==> src/rtl/rx_deser_pkg.sv <==
// Shared definitions for the RX deserializer: FSM state encoding and the
// default K28.5 alignment symbol.
package rx_deser_pkg;

    typedef enum logic [1:0] {
        SEARCH = 2'd0,
        CHECK  = 2'd1,
        LOCKED = 2'd2
    } deser_state_e;

    localparam logic [7:0] K28_5 = 8'hBC;

endpackage

==> src/rtl/sat_counter.sv <==
// Saturating up-counter with synchronous clear. Asserting clr together with
// inc loads 1, which lets callers restart a count on the event that begins it.
module sat_counter #(
    parameter int W = 4
) (
    input  logic         clk,
    input  logic         rst,
    input  logic         inc,
    input  logic         clr,
    output logic [W-1:0] q
);

    logic [W-1:0] r_q;

    always_ff @(posedge clk or posedge rst) begin
        if (rst) begin
            r_q <= '0;
        end else if (clr) begin
            r_q <= inc ? W'(1) : '0;
        end else if (inc && (r_q != {W{1'b1}})) begin
            r_q <= r_q + W'(1);
        end
    end

    assign q = r_q;

endmodule

==> src/rtl/rx_deserializer.sv <==
// Serial-to-byte deserializer with K28.5 comma alignment and lock tracking.
// Optional lock-loss counter output rx_LossCnt enabled by RX_DESER_LOSS_CNT_EN.
module rx_deserializer
    import rx_deser_pkg::*;
#(
    parameter logic [7:0] COMMA      = K28_5,
    parameter int         LOCK_COUNT = 4,
    parameter int         LOSS_COUNT = 3
) (
    input  logic         clk,
    input  logic         rst,
    input  logic         enb,
    input  logic         rx_SerialE,
    output logic [7:0]   rx_DataE,
    output logic         rx_ByteValid,
    output logic         rx_Locked,
    output deser_state_e dbg_state
`ifdef RX_DESER_LOSS_CNT_EN
    ,
    output logic [7:0]   rx_LossCnt
`endif
);

    localparam int CW = (LOCK_COUNT < 1) ? 1 : $clog2(LOCK_COUNT + 1);
    localparam int MW = (LOSS_COUNT < 1) ? 1 : $clog2(LOSS_COUNT + 1);

    deser_state_e r_state;
    deser_state_e w_next_state;
    logic [7:0]   r_sr;
    logic [2:0]   r_bit_cnt;
    logic [7:0]   r_data;
    logic         r_valid;
    logic [CW-1:0] w_comma_cnt;
    logic [MW-1:0] w_miss_cnt;

    logic [7:0] w_window;
    logic       w_is_comma;
    logic       w_boundary;
    logic       w_bit_clr;
    logic       w_comma_inc;
    logic       w_comma_clr;
    logic       w_miss_inc;
    logic       w_miss_clr;
    logic       w_emit;

    assign w_window   = {r_sr[6:0], rx_SerialE};
    assign w_is_comma = (w_window == COMMA);
    assign w_boundary = (r_bit_cnt == 3'd7);

    // Next-state and counter controls; nothing moves on a disabled cycle.
    always_comb begin
        w_next_state = r_state;
        w_bit_clr    = 1'b0;
        w_comma_inc  = 1'b0;
        w_comma_clr  = 1'b0;
        w_miss_inc   = 1'b0;
        w_miss_clr   = 1'b0;
        w_emit       = 1'b0;
        if (enb) begin
            case (r_state)
                SEARCH: begin
                    if (w_is_comma) begin
                        w_next_state = CHECK;
                        w_bit_clr    = 1'b1;
                        w_comma_clr  = 1'b1;
                        w_comma_inc  = 1'b1;
                    end
                end
                CHECK: begin
                    if (w_boundary) begin
                        if (w_is_comma) begin
                            w_comma_inc = 1'b1;
                            if (w_comma_cnt >= CW'(LOCK_COUNT - 1)) begin
                                w_next_state = LOCKED;
                            end
                        end else begin
                            w_next_state = SEARCH;
                            w_comma_clr  = 1'b1;
                        end
                    end
                end
                LOCKED: begin
                    if (w_boundary) begin
                        w_emit = 1'b1;
                        if (w_is_comma) begin
                            w_miss_clr = 1'b1;
                        end
                    end else if (w_is_comma) begin
                        if (w_miss_cnt >= MW'(LOSS_COUNT - 1)) begin
                            // Re-align on this comma; it counts as the first of the new phase.
                            w_next_state = CHECK;
                            w_bit_clr    = 1'b1;
                            w_comma_clr  = 1'b1;
                            w_comma_inc  = 1'b1;
                            w_miss_clr   = 1'b1;
                        end else begin
                            w_miss_inc = 1'b1;
                        end
                    end
                end
                default: begin
                    w_next_state = SEARCH;
                end
            endcase
        end
    end

    always_ff @(posedge clk or posedge rst) begin
        if (rst) begin
            r_state   <= SEARCH;
            r_sr      <= 8'h00;
            r_bit_cnt <= 3'd0;
            r_data    <= 8'h00;
            r_valid   <= 1'b0;
        end else begin
            r_state <= w_next_state;
            r_valid <= w_emit;
            if (w_emit) begin
                r_data <= w_window;
            end
            if (enb) begin
                r_sr <= w_window;
                if (w_bit_clr) begin
                    r_bit_cnt <= 3'd0;
                end else if (r_state != SEARCH) begin
                    r_bit_cnt <= r_bit_cnt + 3'd1;
                end
            end
        end
    end

    sat_counter #(.W(CW)) u_comma_cnt (
        .clk (clk),
        .rst (rst),
        .inc (w_comma_inc),
        .clr (w_comma_clr),
        .q   (w_comma_cnt)
    );

    sat_counter #(.W(MW)) u_miss_cnt (
        .clk (clk),
        .rst (rst),
        .inc (w_miss_inc),
        .clr (w_miss_clr),
        .q   (w_miss_cnt)
    );

`ifdef RX_DESER_LOSS_CNT_EN
    logic w_loss;
    assign w_loss = enb && (r_state == LOCKED) && (w_next_state == CHECK);

    sat_counter #(.W(8)) u_loss_cnt (
        .clk (clk),
        .rst (rst),
        .inc (w_loss),
        .clr (1'b0),
        .q   (rx_LossCnt)
    );
`endif

    assign rx_DataE     = r_data;
    assign rx_ByteValid = r_valid;
    assign rx_Locked    = (r_state == LOCKED);
    assign dbg_state    = r_state;

endmodule

==> config.mk <==
export PLATFORM = asap7
export DESIGN_NAME = rx_deserializer
export DESIGN_NICKNAME = d
export VERILOG_FILES = /design/src/rtl/rx_deser_pkg.sv /design/src/rtl/sat_counter.sv /design/src/rtl/rx_deserializer.sv
export SDC_FILE = /design/constraint.sdc
export NUM_CORES = 1
export LEC_CHECK = 0
export ABC_AREA = 1
export BUFFER_PORTS_ARGS = -buffer_cell BUFx2_ASAP7_75t_R
export CAP_MARGIN = 25
export CORE_ASPECT_RATIO = 0.7
export CORE_UTILIZATION = 59
export CORNER = BC
export DETAILED_ROUTE_END_ITERATION = 7
export PLACE_DENSITY = 0.77
export SYNTH_ARGS = -nofsm -noshare
export SYNTH_HDL_FRONTEND = slang
export SYNTH_SLANG_ARGS = --single-unit
==> constraint.sdc <==
# times in ps, capacitances in fF
create_clock -name clk -period 527 [get_ports clk]
set_clock_uncertainty 10 [all_clocks]
set_input_delay 131.75 -clock clk [delete_from_list [all_inputs] [get_ports clk]]
set_output_delay 131.75 -clock clk [all_outputs]
set_load 3 [all_outputs]
==> run summary, run 1 <==
number of unique standard cell types used by synthesis = 28
Gate power share = 0.451
Hold Violations, Final = 0
area of the die = 71.6 sq um
number of buffers between clock root and the deepest sink = 2
M2 Routed Length = 156 microns
CTS Hold Bufs = 0
area grow syn2layout = 13.3%
leakage dissipation = 13.8 nW
footprint of the flip-flops and latches = 9.86 sq um
switching power = 0.000105 W
number of global-route vias before repair = 1408
net switching fraction of the power = 0.480
count of standard-cell rows = 19
worst skew pair latency = 38 ps
total number of vias = 1558
uppermost signal routing layer after detailed routing = M5
share of layout cells above drive strength 1 = 0.301
area of the multi-input gates = 12.3 sq um
clock power share = 0.149
crit end category = output port
sum of net half-perimeters after detailed placement = 309 microns
Cell Int Power = 0.000114 W
number of instances in the synthesized netlist = 178
Final Net Count = 224
critical path startpoint category = flip-flop
placer congestion estimate = 0.546
share of the core filled with cells in the final layout = 0.704
CP arrival = 171 ps
Min Hold Slack = 32.5 ps
overflow left after global routing = 0
register area share after synthesis = 0.403
DR pass1 iterations = 3
number of maximum-capacitance constraint violations = 0
Setup TNS = 0 ps
class of the most critical setup path = flip-flop to output port
status = complete, no violations
ANT nets after route = 0
number of warnings printed during yosys synthesis = 1
Clock Pin Slew Worst Setup and Hold Paths = 33 ps
relative contribution of sequential cells to total power = 0.400
H-tree depth reported by CTS = 1
Clock Tree Root = BUFx2_ASAP7_75t_R
average instance area after synthesis = 0.137 sq um
number of buffers added by the clock tree synthesis step = 3
via density per instance = 6.06
setup repair after global routing missed its margin = false
total of fill cells in the finished design = 221
hold depth = 1
post-route fraction of the period consumed by the critical path = 0.594
global-route total usage across every layer = 0.0723
Initial Utilization = 0.622
class of the most critical hold timing path = flip-flop to flip-flop
die boundary height = 7.39 microns
Die X = 9.69 microns
CTS tree = built
setup-violating endpoint count in the final report = 0
minimum clock period = 313 ps
core area = 39.3 sq um
number of remaining DRC errors = 0
Iteration-0 DRC Markers = 9
Least-Margin Pin Slew = 163 ps
Max Clk Rate = 3200 MHz
average wire per standard cell = 1.49 microns
IR Drop Worst-Case VDD = 1.94 mV
number of max-slew violations in the final report = 0
post-cts gate resize count = 0
number of flip-flops and latches in the synthesized netlist = 26
Antenna Cells = 0
power density over the cells = 7910 nW/um^2
number of port buffers = 15
pin count of the biggest net entering global routing = 27
wire length on M3 = 184 microns
Final Power = 0.000219 W
buffer count from post-CTS setup fixing = 0
top-level I/O count = 16
area of the mapped netlist = 24.5 sq um
wire length of the first global-routing pass = 651 microns
number of cell instances on the worst register-to-register path = 9
top fanout value on the critical path = 4
data required time of the critical path = 385 ps
Routed M4 length = 37 microns
total wirelength of the detailed-routed design = 384 microns
commonest non-fill, non-tap cells in the layout = 26 x DFFASRHQNx1_ASAP7_75t_R, 26 x TIEHIx1_ASAP7_75t_R, 22 x INVx1_ASAP7_75t_R, 22 x NOR2x1_ASAP7_75t_R, 18 x BUFx2_ASAP7_75t_R
relative max-transition margin = 0.492
clock sinks = 26
area by class of cell:
cell class | count | share of cell area
Clock inverter | 1 | 0.00263
Tap cell | 38 | 0.0400
Clock buffer | 3 | 0.00789
Timing Repair Buffer | 15 | 0.0395
Inverter | 36 | 0.0700
Multi-Input combinational cell | 112 | 0.443
Tie cell | 26 | 0.0411
Sequential cell | 26 | 0.356
power groups by stage:
stage               Sequential [W]  Clock (W)  Combinational (W)
global route             0.0000886  0.0000344           0.000103
CTS                      0.0000878  0.0000330          0.0000987
detailed placement       0.0000895          0          0.0000985
floorplan                0.0000879          0          0.0000938
global placement         0.0000891          0          0.0000969
finish                   0.0000878  0.0000326          0.0000988
flip-flops by register name (all words and copies together) (netlist names):
| signal | flops |
|---|---|
| rx_DataE | 8 |
| r_sr | 7 |
| r_bit_cnt | 3 |
| u_comma_cnt.q | 3 |
| dbg_state | 2 |
| u_miss_cnt.q | 2 |
| rx_ByteValid | 1 |
layer usage:
layer,up-vias,track usage
M2,862,0.173
M3,86,0.144
M1,602,-
M5,0,0.00767
M4,8,0.0265
M6,0,0
M7,-,0
cells by family after synthesis:
kind of cell,after synthesis,share of synthesized area
buffers and inverters,39,0.0930
AOI/OAI and AO/OA,38,0.161
xor gates and xnor gates,2,0.0131
and+or+nand+nor,72,0.328
DFF,26,0.403
other,1,0.00179
worst max-delay path, cell delays in order, from the launching register on:
cell	delay, ps
DFFASRHQNx1_ASAP7_75t_R	72
NAND2x1_ASAP7_75t_R	33
INVx1_ASAP7_75t_R	9
BUFx2_ASAP7_75t_R	18
cell usage after synthesis:
cell type | instances | area [sq um]
AND2x2_ASAP7_75t_R | 2 | 0.175
AND2x4_ASAP7_75t_R | 1 | 0.146
AND3x1_ASAP7_75t_R | 8 | 0.700
AO21x1_ASAP7_75t_R | 15 | 1.31
AO221x1_ASAP7_75t_R | 1 | 0.146
AO22x1_ASAP7_75t_R | 1 | 0.131
AOI21x1_ASAP7_75t_R | 5 | 0.583
BUFx2_ASAP7_75t_R | 1 | 0.0729
BUFx4f_ASAP7_75t_R | 1 | 0.117
BUFx6f_ASAP7_75t_R | 1 | 0.146
DFFASRHQNx1_ASAP7_75t_R | 26 | 9.86
INVx1_ASAP7_75t_R | 22 | 0.962
INVx2_ASAP7_75t_R | 9 | 0.525
INVx3_ASAP7_75t_R | 2 | 0.146
INVx4_ASAP7_75t_R | 1 | 0.0875
INVx5_ASAP7_75t_R | 1 | 0.102
INVx6_ASAP7_75t_R | 1 | 0.117
NAND2x1_ASAP7_75t_R | 14 | 1.22
NAND2x2_ASAP7_75t_R | 9 | 1.31
NAND3x1_ASAP7_75t_R | 1 | 0.160
NAND3x2_ASAP7_75t_R | 1 | 0.292
NOR2x1_ASAP7_75t_R | 22 | 1.92
NOR2x2_ASAP7_75t_R | 11 | 1.60
NOR3x1_ASAP7_75t_R | 3 | 0.481
OA21x2_ASAP7_75t_R | 7 | 0.714
OAI21x1_ASAP7_75t_R | 9 | 1.05
TIEHIx1_ASAP7_75t_R | 1 | 0.0437
XOR2x2_ASAP7_75t_R | 2 | 0.321
worst paths after layout:
path | startpoint | to | slack, ps
max | dbg_state[0]$_DFFE_PP0P_ | rx_Locked | 214
min | u_comma_cnt.q[0]$_DFFE_PP0P_ | u_comma_cnt.q[0]$_DFFE_PP0P_ | 33
max reg2reg | r_sr[0]$_DFFE_PP0P_ | u_comma_cnt.q[2]$_DFFE_PP0P_ | 314
min reg2reg | u_comma_cnt.q[0]$_DFFE_PP0P_ | u_comma_cnt.q[0]$_DFFE_PP0P_ | 33
max in group asynchronous | rst | r_sr[1]$_DFFE_PP0P_ | 360
min in group asynchronous | rst | r_bit_cnt[1]$_DFFE_PP0P_ | 118
stage by stage:
stage / setup slack [ps] / cell area, sq um / instances
after floorplan: 264 / 25.5 / 203
after global placement: 240 / 27.4 / 253
after detailed placement: 236 / 27.4 / 253
after CTS: 215 / 27.7 / 257
after global routing: 210 / 27.7 / 257
final: 214 / 27.7 / 257
(Power assumes the default switching activity.)
==> run 2: changes to the inputs <==
--- a/config.mk
+++ b/config.mk
@@ -9,10 +9,10 @@
 export BUFFER_PORTS_ARGS = -buffer_cell BUFx2_ASAP7_75t_R
 export CAP_MARGIN = 25
 export CORE_ASPECT_RATIO = 0.7
-export CORE_UTILIZATION = 59
+export CORE_UTILIZATION = 54
 export CORNER = BC
 export DETAILED_ROUTE_END_ITERATION = 7
-export PLACE_DENSITY = 0.77
+export PLACE_DENSITY = 0.74
 export SYNTH_ARGS = -nofsm -noshare
 export SYNTH_HDL_FRONTEND = slang
 export SYNTH_SLANG_ARGS = --single-unit
==> constraint.sdc (replaced) <==
# times in ps, capacitances in fF
create_clock -name clk -period 280 [get_ports clk]
set_clock_uncertainty 10 [all_clocks]
set_input_delay 70 -clock clk [delete_from_list [all_inputs] [get_ports clk]]
set_output_delay 70 -clock clk [all_outputs]
set_load 3 [all_outputs]
==> run summary, run 2 (synthesis results as in run 1) <==
Initial Utilization = 0.567
power density over the cells = 14800 nW/um^2
CP arrival = 170 ps
DR pass1 iterations = 3
Reg2Reg Setup Slack = 67 ps
number of buffers added by the clock tree synthesis step = 3
buffer count from post-CTS setup fixing = 0
Clock Tree Root = BUFx2_ASAP7_75t_R
Critical Path Max Stage Delay = 72 ps
Antenna Cells = 0
Gate power share = 0.451
relative contribution of sequential cells to total power = 0.400
post-route fraction of the period consumed by the critical path = 0.891
Cell Int Power = 0.000215 W
top fanout value on the critical path = 4
clock power share = 0.149
Die X = 10.0 microns
number of remaining DRC errors = 0
setup-violating endpoint count in the final report = 0
placer congestion estimate = 0.509
footprint of the flip-flops and latches = 9.86 sq um
reg-to-reg critical path startpoint = r_bit_cnt[0]$_DFFE_PP0P_
setup repair after global routing missed its margin = false
wire length on M3 = 189 microns
global-route total usage across every layer = 0.0667
core area = 43.2 sq um
critical path startpoint category = flip-flop
number of maximum-capacitance constraint violations = 0
Least-Margin Pin Slew = 164 ps
clock sinks = 26
die boundary height = 7.63 microns
share of layout cells above drive strength 1 = 0.305
launch point of the worst path = dbg_state[0]$_DFFE_PP0P_
area grow syn2layout = 13.9%
number of buffers between clock root and the deepest sink = 2
Worst Hold Path EP = u_comma_cnt.q[0]$_DFFE_PP0P_
Final Net Count = 225
top-level I/O count = 16
relative max-transition margin = 0.489
CTS tree = built
via density per instance = 5.93
ANT nets after route = 0
total number of vias = 1541
IR Drop Worst-Case VDD = 3.69 mV
number of port buffers = 15
hold depth = 1
leakage dissipation = 13.8 nW
Routed M4 length = 37 microns
area of the die = 76.6 sq um
total of fill cells in the finished design = 231
number of max-slew violations in the final report = 0
Max Clk Rate = 4010 MHz
H-tree depth reported by CTS = 1
class of the most critical setup path = flip-flop to output port
max FFs per register = 8
critical path, cell by cell = NAND2x1 > INVx1 > BUFx2
slowest cell on the critical path = DFFASRHQNx1_ASAP7_75t_R
Iteration-0 DRC Markers = 16
number of global-route vias before repair = 1447
worst path bufs/invs = 2
Clock Pin Slew Worst Setup and Hold Paths = 33 ps
critical register-to-register path endpoint = dbg_state[0]$_DFFE_PP0P_
class of the most critical hold timing path = flip-flop to flip-flop
net switching fraction of the power = 0.480
average wire per standard cell = 1.49 microns
wire length of the first global-routing pass = 662 microns
Hold Path Origin = u_comma_cnt.q[0]$_DFFE_PP0P_
area of the multi-input gates = 12.3 sq um
sum of net half-perimeters after detailed placement = 314 microns
overflow left after global routing = 0
CTS Hold Bufs = 0
number of cell instances on the worst register-to-register path = 7
M2 Routed Length = 153 microns
category of cells accounting for the largest share of critical-path delay = flip-flops
crit end category = output port
count of standard-cell rows = 20
pin count of the biggest net entering global routing = 27
worst skew pair latency = 38 ps
switching power = 0.000198 W
Hold Violations, Final = 0
Final Power = 0.000413 W
commonest non-fill, non-tap cells in the layout = 26 x DFFASRHQNx1_ASAP7_75t_R, 26 x TIEHIx1_ASAP7_75t_R, 22 x INVx1_ASAP7_75t_R, 22 x NOR2x1_ASAP7_75t_R, 18 x BUFx2_ASAP7_75t_R
minimum clock period = 250 ps
post-cts gate resize count = 0
total wirelength of the detailed-routed design = 387 microns
status = complete, no violations
data required time of the critical path = 200 ps
Setup TNS = 0 ps
[run 2: through the flow]
step           hold WS, ps  cells  setup WS, ps  utilization  area, sq um
6_report              33.1    260          30.4        0.645         27.8
2_1_floorplan         30.4    203          79.2            -         25.5
3_3_place_gp          31.5    256          54.7        0.639         27.6
3_5_place_dp          32.0    256          50.4        0.639         27.6
4_1_cts               33.1    260          29.3        0.645         27.8
5_1_grt               34.4    260          23.4        0.645         27.8
[run 2: worst max-delay path by stage]
stage / endpoint / cells after the start / slack, ps
2_1_floorplan: dbg_state[0]$_DFFE_PP0P_ / 8 / 79
3_3_place_gp: dbg_state[0]$_DFFE_PP0P_ / 9 / 55
3_5_place_dp: r_bit_cnt[1]$_DFFE_PP0P_ / 10 / 50
4_1_cts: rx_Locked / 3 / 29
5_1_grt: rx_Locked / 3 / 23
6_report: rx_Locked / 3 / 30
[run 2: power groups by stage]
stage	Sequential (W)	Clock [W]	Combinational, W
final	0.000165	0.0000614	0.000186
after detailed placement	0.000168	0	0.000186
after CTS	0.000165	0.0000629	0.000187
after floorplan	0.000165	0	0.000177
after global routing	0.000167	0.0000662	0.000195
after global placement	0.000168	0	0.000183
[run 2: final cells by class]
type                       count  share of cell area
tie                           26              0.0408
inverter                      36              0.0696
clock inverter                 1             0.00262
sequential                    26               0.354
timing repair buffer          16              0.0424
multi-input combinational    112               0.441
clock buffer                   3             0.00785
tap                           40              0.0419
[run 2: routing by layer]
metal	up-vias	part of all wire	global-route usage
M2	831	0.40	0.165
M1	604	-	-
M7	-	0	0
M6	0	0	0
M3	94	0.49	0.130
M4	12	0.096	0.0208
M5	0	0.018	0.0102
==> run 3: changes to the inputs <==
--- a/config.mk
+++ b/config.mk
@@ -9,10 +9,10 @@
 export BUFFER_PORTS_ARGS = -buffer_cell BUFx2_ASAP7_75t_R
 export CAP_MARGIN = 25
 export CORE_ASPECT_RATIO = 0.7
-export CORE_UTILIZATION = 54
+export CORE_UTILIZATION = 59
 export CORNER = BC
 export DETAILED_ROUTE_END_ITERATION = 7
-export PLACE_DENSITY = 0.74
+export PLACE_DENSITY = 0.77
 export SYNTH_ARGS = -nofsm -noshare
 export SYNTH_HDL_FRONTEND = slang
 export SYNTH_SLANG_ARGS = --single-unit
==> constraint.sdc (replaced) <==
# times in ps, capacitances in fF
create_clock -name clk -period 273 [get_ports clk]
set_clock_uncertainty 10 [all_clocks]
set_input_delay 68.25 -clock clk [delete_from_list [all_inputs] [get_ports clk]]
set_output_delay 68.25 -clock clk [all_outputs]
set_load 3 [all_outputs]
==> run summary, run 3 (synthesis results as in run 1) <==
minimum clock period = 249 ps
slowest cell on the critical path = DFFASRHQNx1_ASAP7_75t_R
number of buffers between clock root and the deepest sink = 2
Die X = 9.69 microns
category of cells accounting for the largest share of critical-path delay = flip-flops
placer congestion estimate = 0.541
share of the core filled with cells in the final layout = 0.706
CP arrival = 171 ps
average wire per standard cell = 1.48 microns
status = complete, no violations
critical path startpoint category = flip-flop
relative max-transition margin = 0.490
Initial Utilization = 0.622
max FFs per register = 8
area grow syn2layout = 13.7%
top fanout value on the critical path = 4
count of standard-cell rows = 19
Clock Tree Root = BUFx2_ASAP7_75t_R
number of cell instances on the worst register-to-register path = 7
area of the die = 71.6 sq um
buffer count from post-CTS setup fixing = 0
setup-violating endpoint count in the final report = 0
Final Net Count = 225
net switching fraction of the power = 0.480
ANT nets after route = 0
IR Drop Worst-Case VDD = 3.75 mV
Hold Violations, Final = 0
DR pass1 iterations = 4
leakage dissipation = 13.8 nW
reg-to-reg critical path startpoint = r_bit_cnt[0]$_DFFE_PP0P_
via density per instance = 5.99
die boundary height = 7.39 microns
CTS Hold Bufs = 0
commonest non-fill, non-tap cells in the layout = 26 x DFFASRHQNx1_ASAP7_75t_R, 26 x TIEHIx1_ASAP7_75t_R, 22 x INVx1_ASAP7_75t_R, 22 x NOR2x1_ASAP7_75t_R, 18 x BUFx2_ASAP7_75t_R
clock sinks = 26
power density over the cells = 15200 nW/um^2
Antenna Cells = 0
H-tree depth reported by CTS = 1
overflow left after global routing = 0
number of buffers added by the clock tree synthesis step = 3
Gate power share = 0.453
post-route fraction of the period consumed by the critical path = 0.914
critical path, cell by cell = NAND2x1 > INVx1 > BUFx2
launch point of the worst path = dbg_state[0]$_DFFE_PP0P_
core area = 39.3 sq um
number of maximum-capacitance constraint violations = 0
Cell Int Power = 0.000220 W
number of global-route vias before repair = 1445
Hold Path Origin = u_comma_cnt.q[0]$_DFFE_PP0P_
number of max-slew violations in the final report = 0
number of remaining DRC errors = 0
worst skew pair latency = 38 ps
Clock Pin Slew Worst Setup and Hold Paths = 33 ps
post-cts gate resize count = 0
switching power = 0.000203 W
Min Hold Slack = 32.8 ps
Max Clk Rate = 4010 MHz
clock power share = 0.147
total number of vias = 1546
hold depth = 1
relative contribution of sequential cells to total power = 0.400
global-route total usage across every layer = 0.0721
wire length of the first global-routing pass = 650 microns
crit end category = output port
share of layout cells above drive strength 1 = 0.305
data required time of the critical path = 195 ps
setup repair after global routing missed its margin = false
pin count of the biggest net entering global routing = 27
Critical Path Max Stage Delay = 71 ps
Least-Margin Pin Slew = 163 ps
path length in cells of the critical path = 3
worst path bufs/invs = 2
Setup TNS = 0 ps
CTS tree = built
number of port buffers = 15
class of the most critical hold timing path = flip-flop to flip-flop
total wirelength of the detailed-routed design = 381 microns
class of the most critical setup path = flip-flop to output port
top-level I/O count = 16
Iteration-0 DRC Markers = 21
sum of net half-perimeters after detailed placement = 310 microns
[run 3: power by group through the flow]
stage,registers (W),logic (W),clock network [W]
after floorplan,0.000170,0.000181,0
after global placement,0.000172,0.000188,0
after detailed placement,0.000172,0.000191,0
after CTS,0.000169,0.000192,0.0000639
after global routing,0.000171,0.000200,0.0000679
final,0.000169,0.000191,0.0000623
[run 3: path summary, 6_finish.rpt]
path                                                end  slack [ps]
max                                           rx_Locked          24
min                        u_comma_cnt.q[0]$_DFFE_PP0P_          33
max reg2reg                    dbg_state[0]$_DFFE_PP0P_          61
min reg2reg                u_comma_cnt.q[0]$_DFFE_PP0P_          33
max in group asynchronous           r_sr[3]$_DFFE_PP0P_         169
min in group asynchronous   u_miss_cnt.q[0]$_DFFE_PP0P_          54
[run 3: final cells by class]
cell class / count / area (sq um)
tap: 38 / 1.11
tie: 26 / 1.14
clock buffer: 3 / 0.219
sequential: 26 / 9.86
fill: 220 / 11.5
multi-input combinational: 112 / 12.3
timing repair buffer: 16 / 1.18
inverter: 36 / 1.94
clock inverter: 1 / 0.0729
[run 3: stage by stage]
step	total power (W)	cell area [sq um]	setup WS, ps	std cells
5_1_grt	0.000438	27.8	17.8	258
4_1_cts	0.000425	27.8	23.5	258
3_3_place_gp	0.000359	27.5	49.3	254
6_report	0.000423	27.8	23.6	258
3_5_place_dp	0.000363	27.5	46.5	254
2_1_floorplan	0.000351	25.5	74.0	203
[run 3: metal layers]
| layer | wire length (microns) | up-vias | track usage |
|---|---|---|---|
| M7 | 0 | - | 0 |
| M1 | - | 604 | - |
| M5 | 9 | 0 | 0.0160 |
| M4 | 44 | 12 | 0.0232 |
| M6 | 0 | 0 | 0 |
| M2 | 148 | 842 | 0.166 |
| M3 | 179 | 88 | 0.146 |
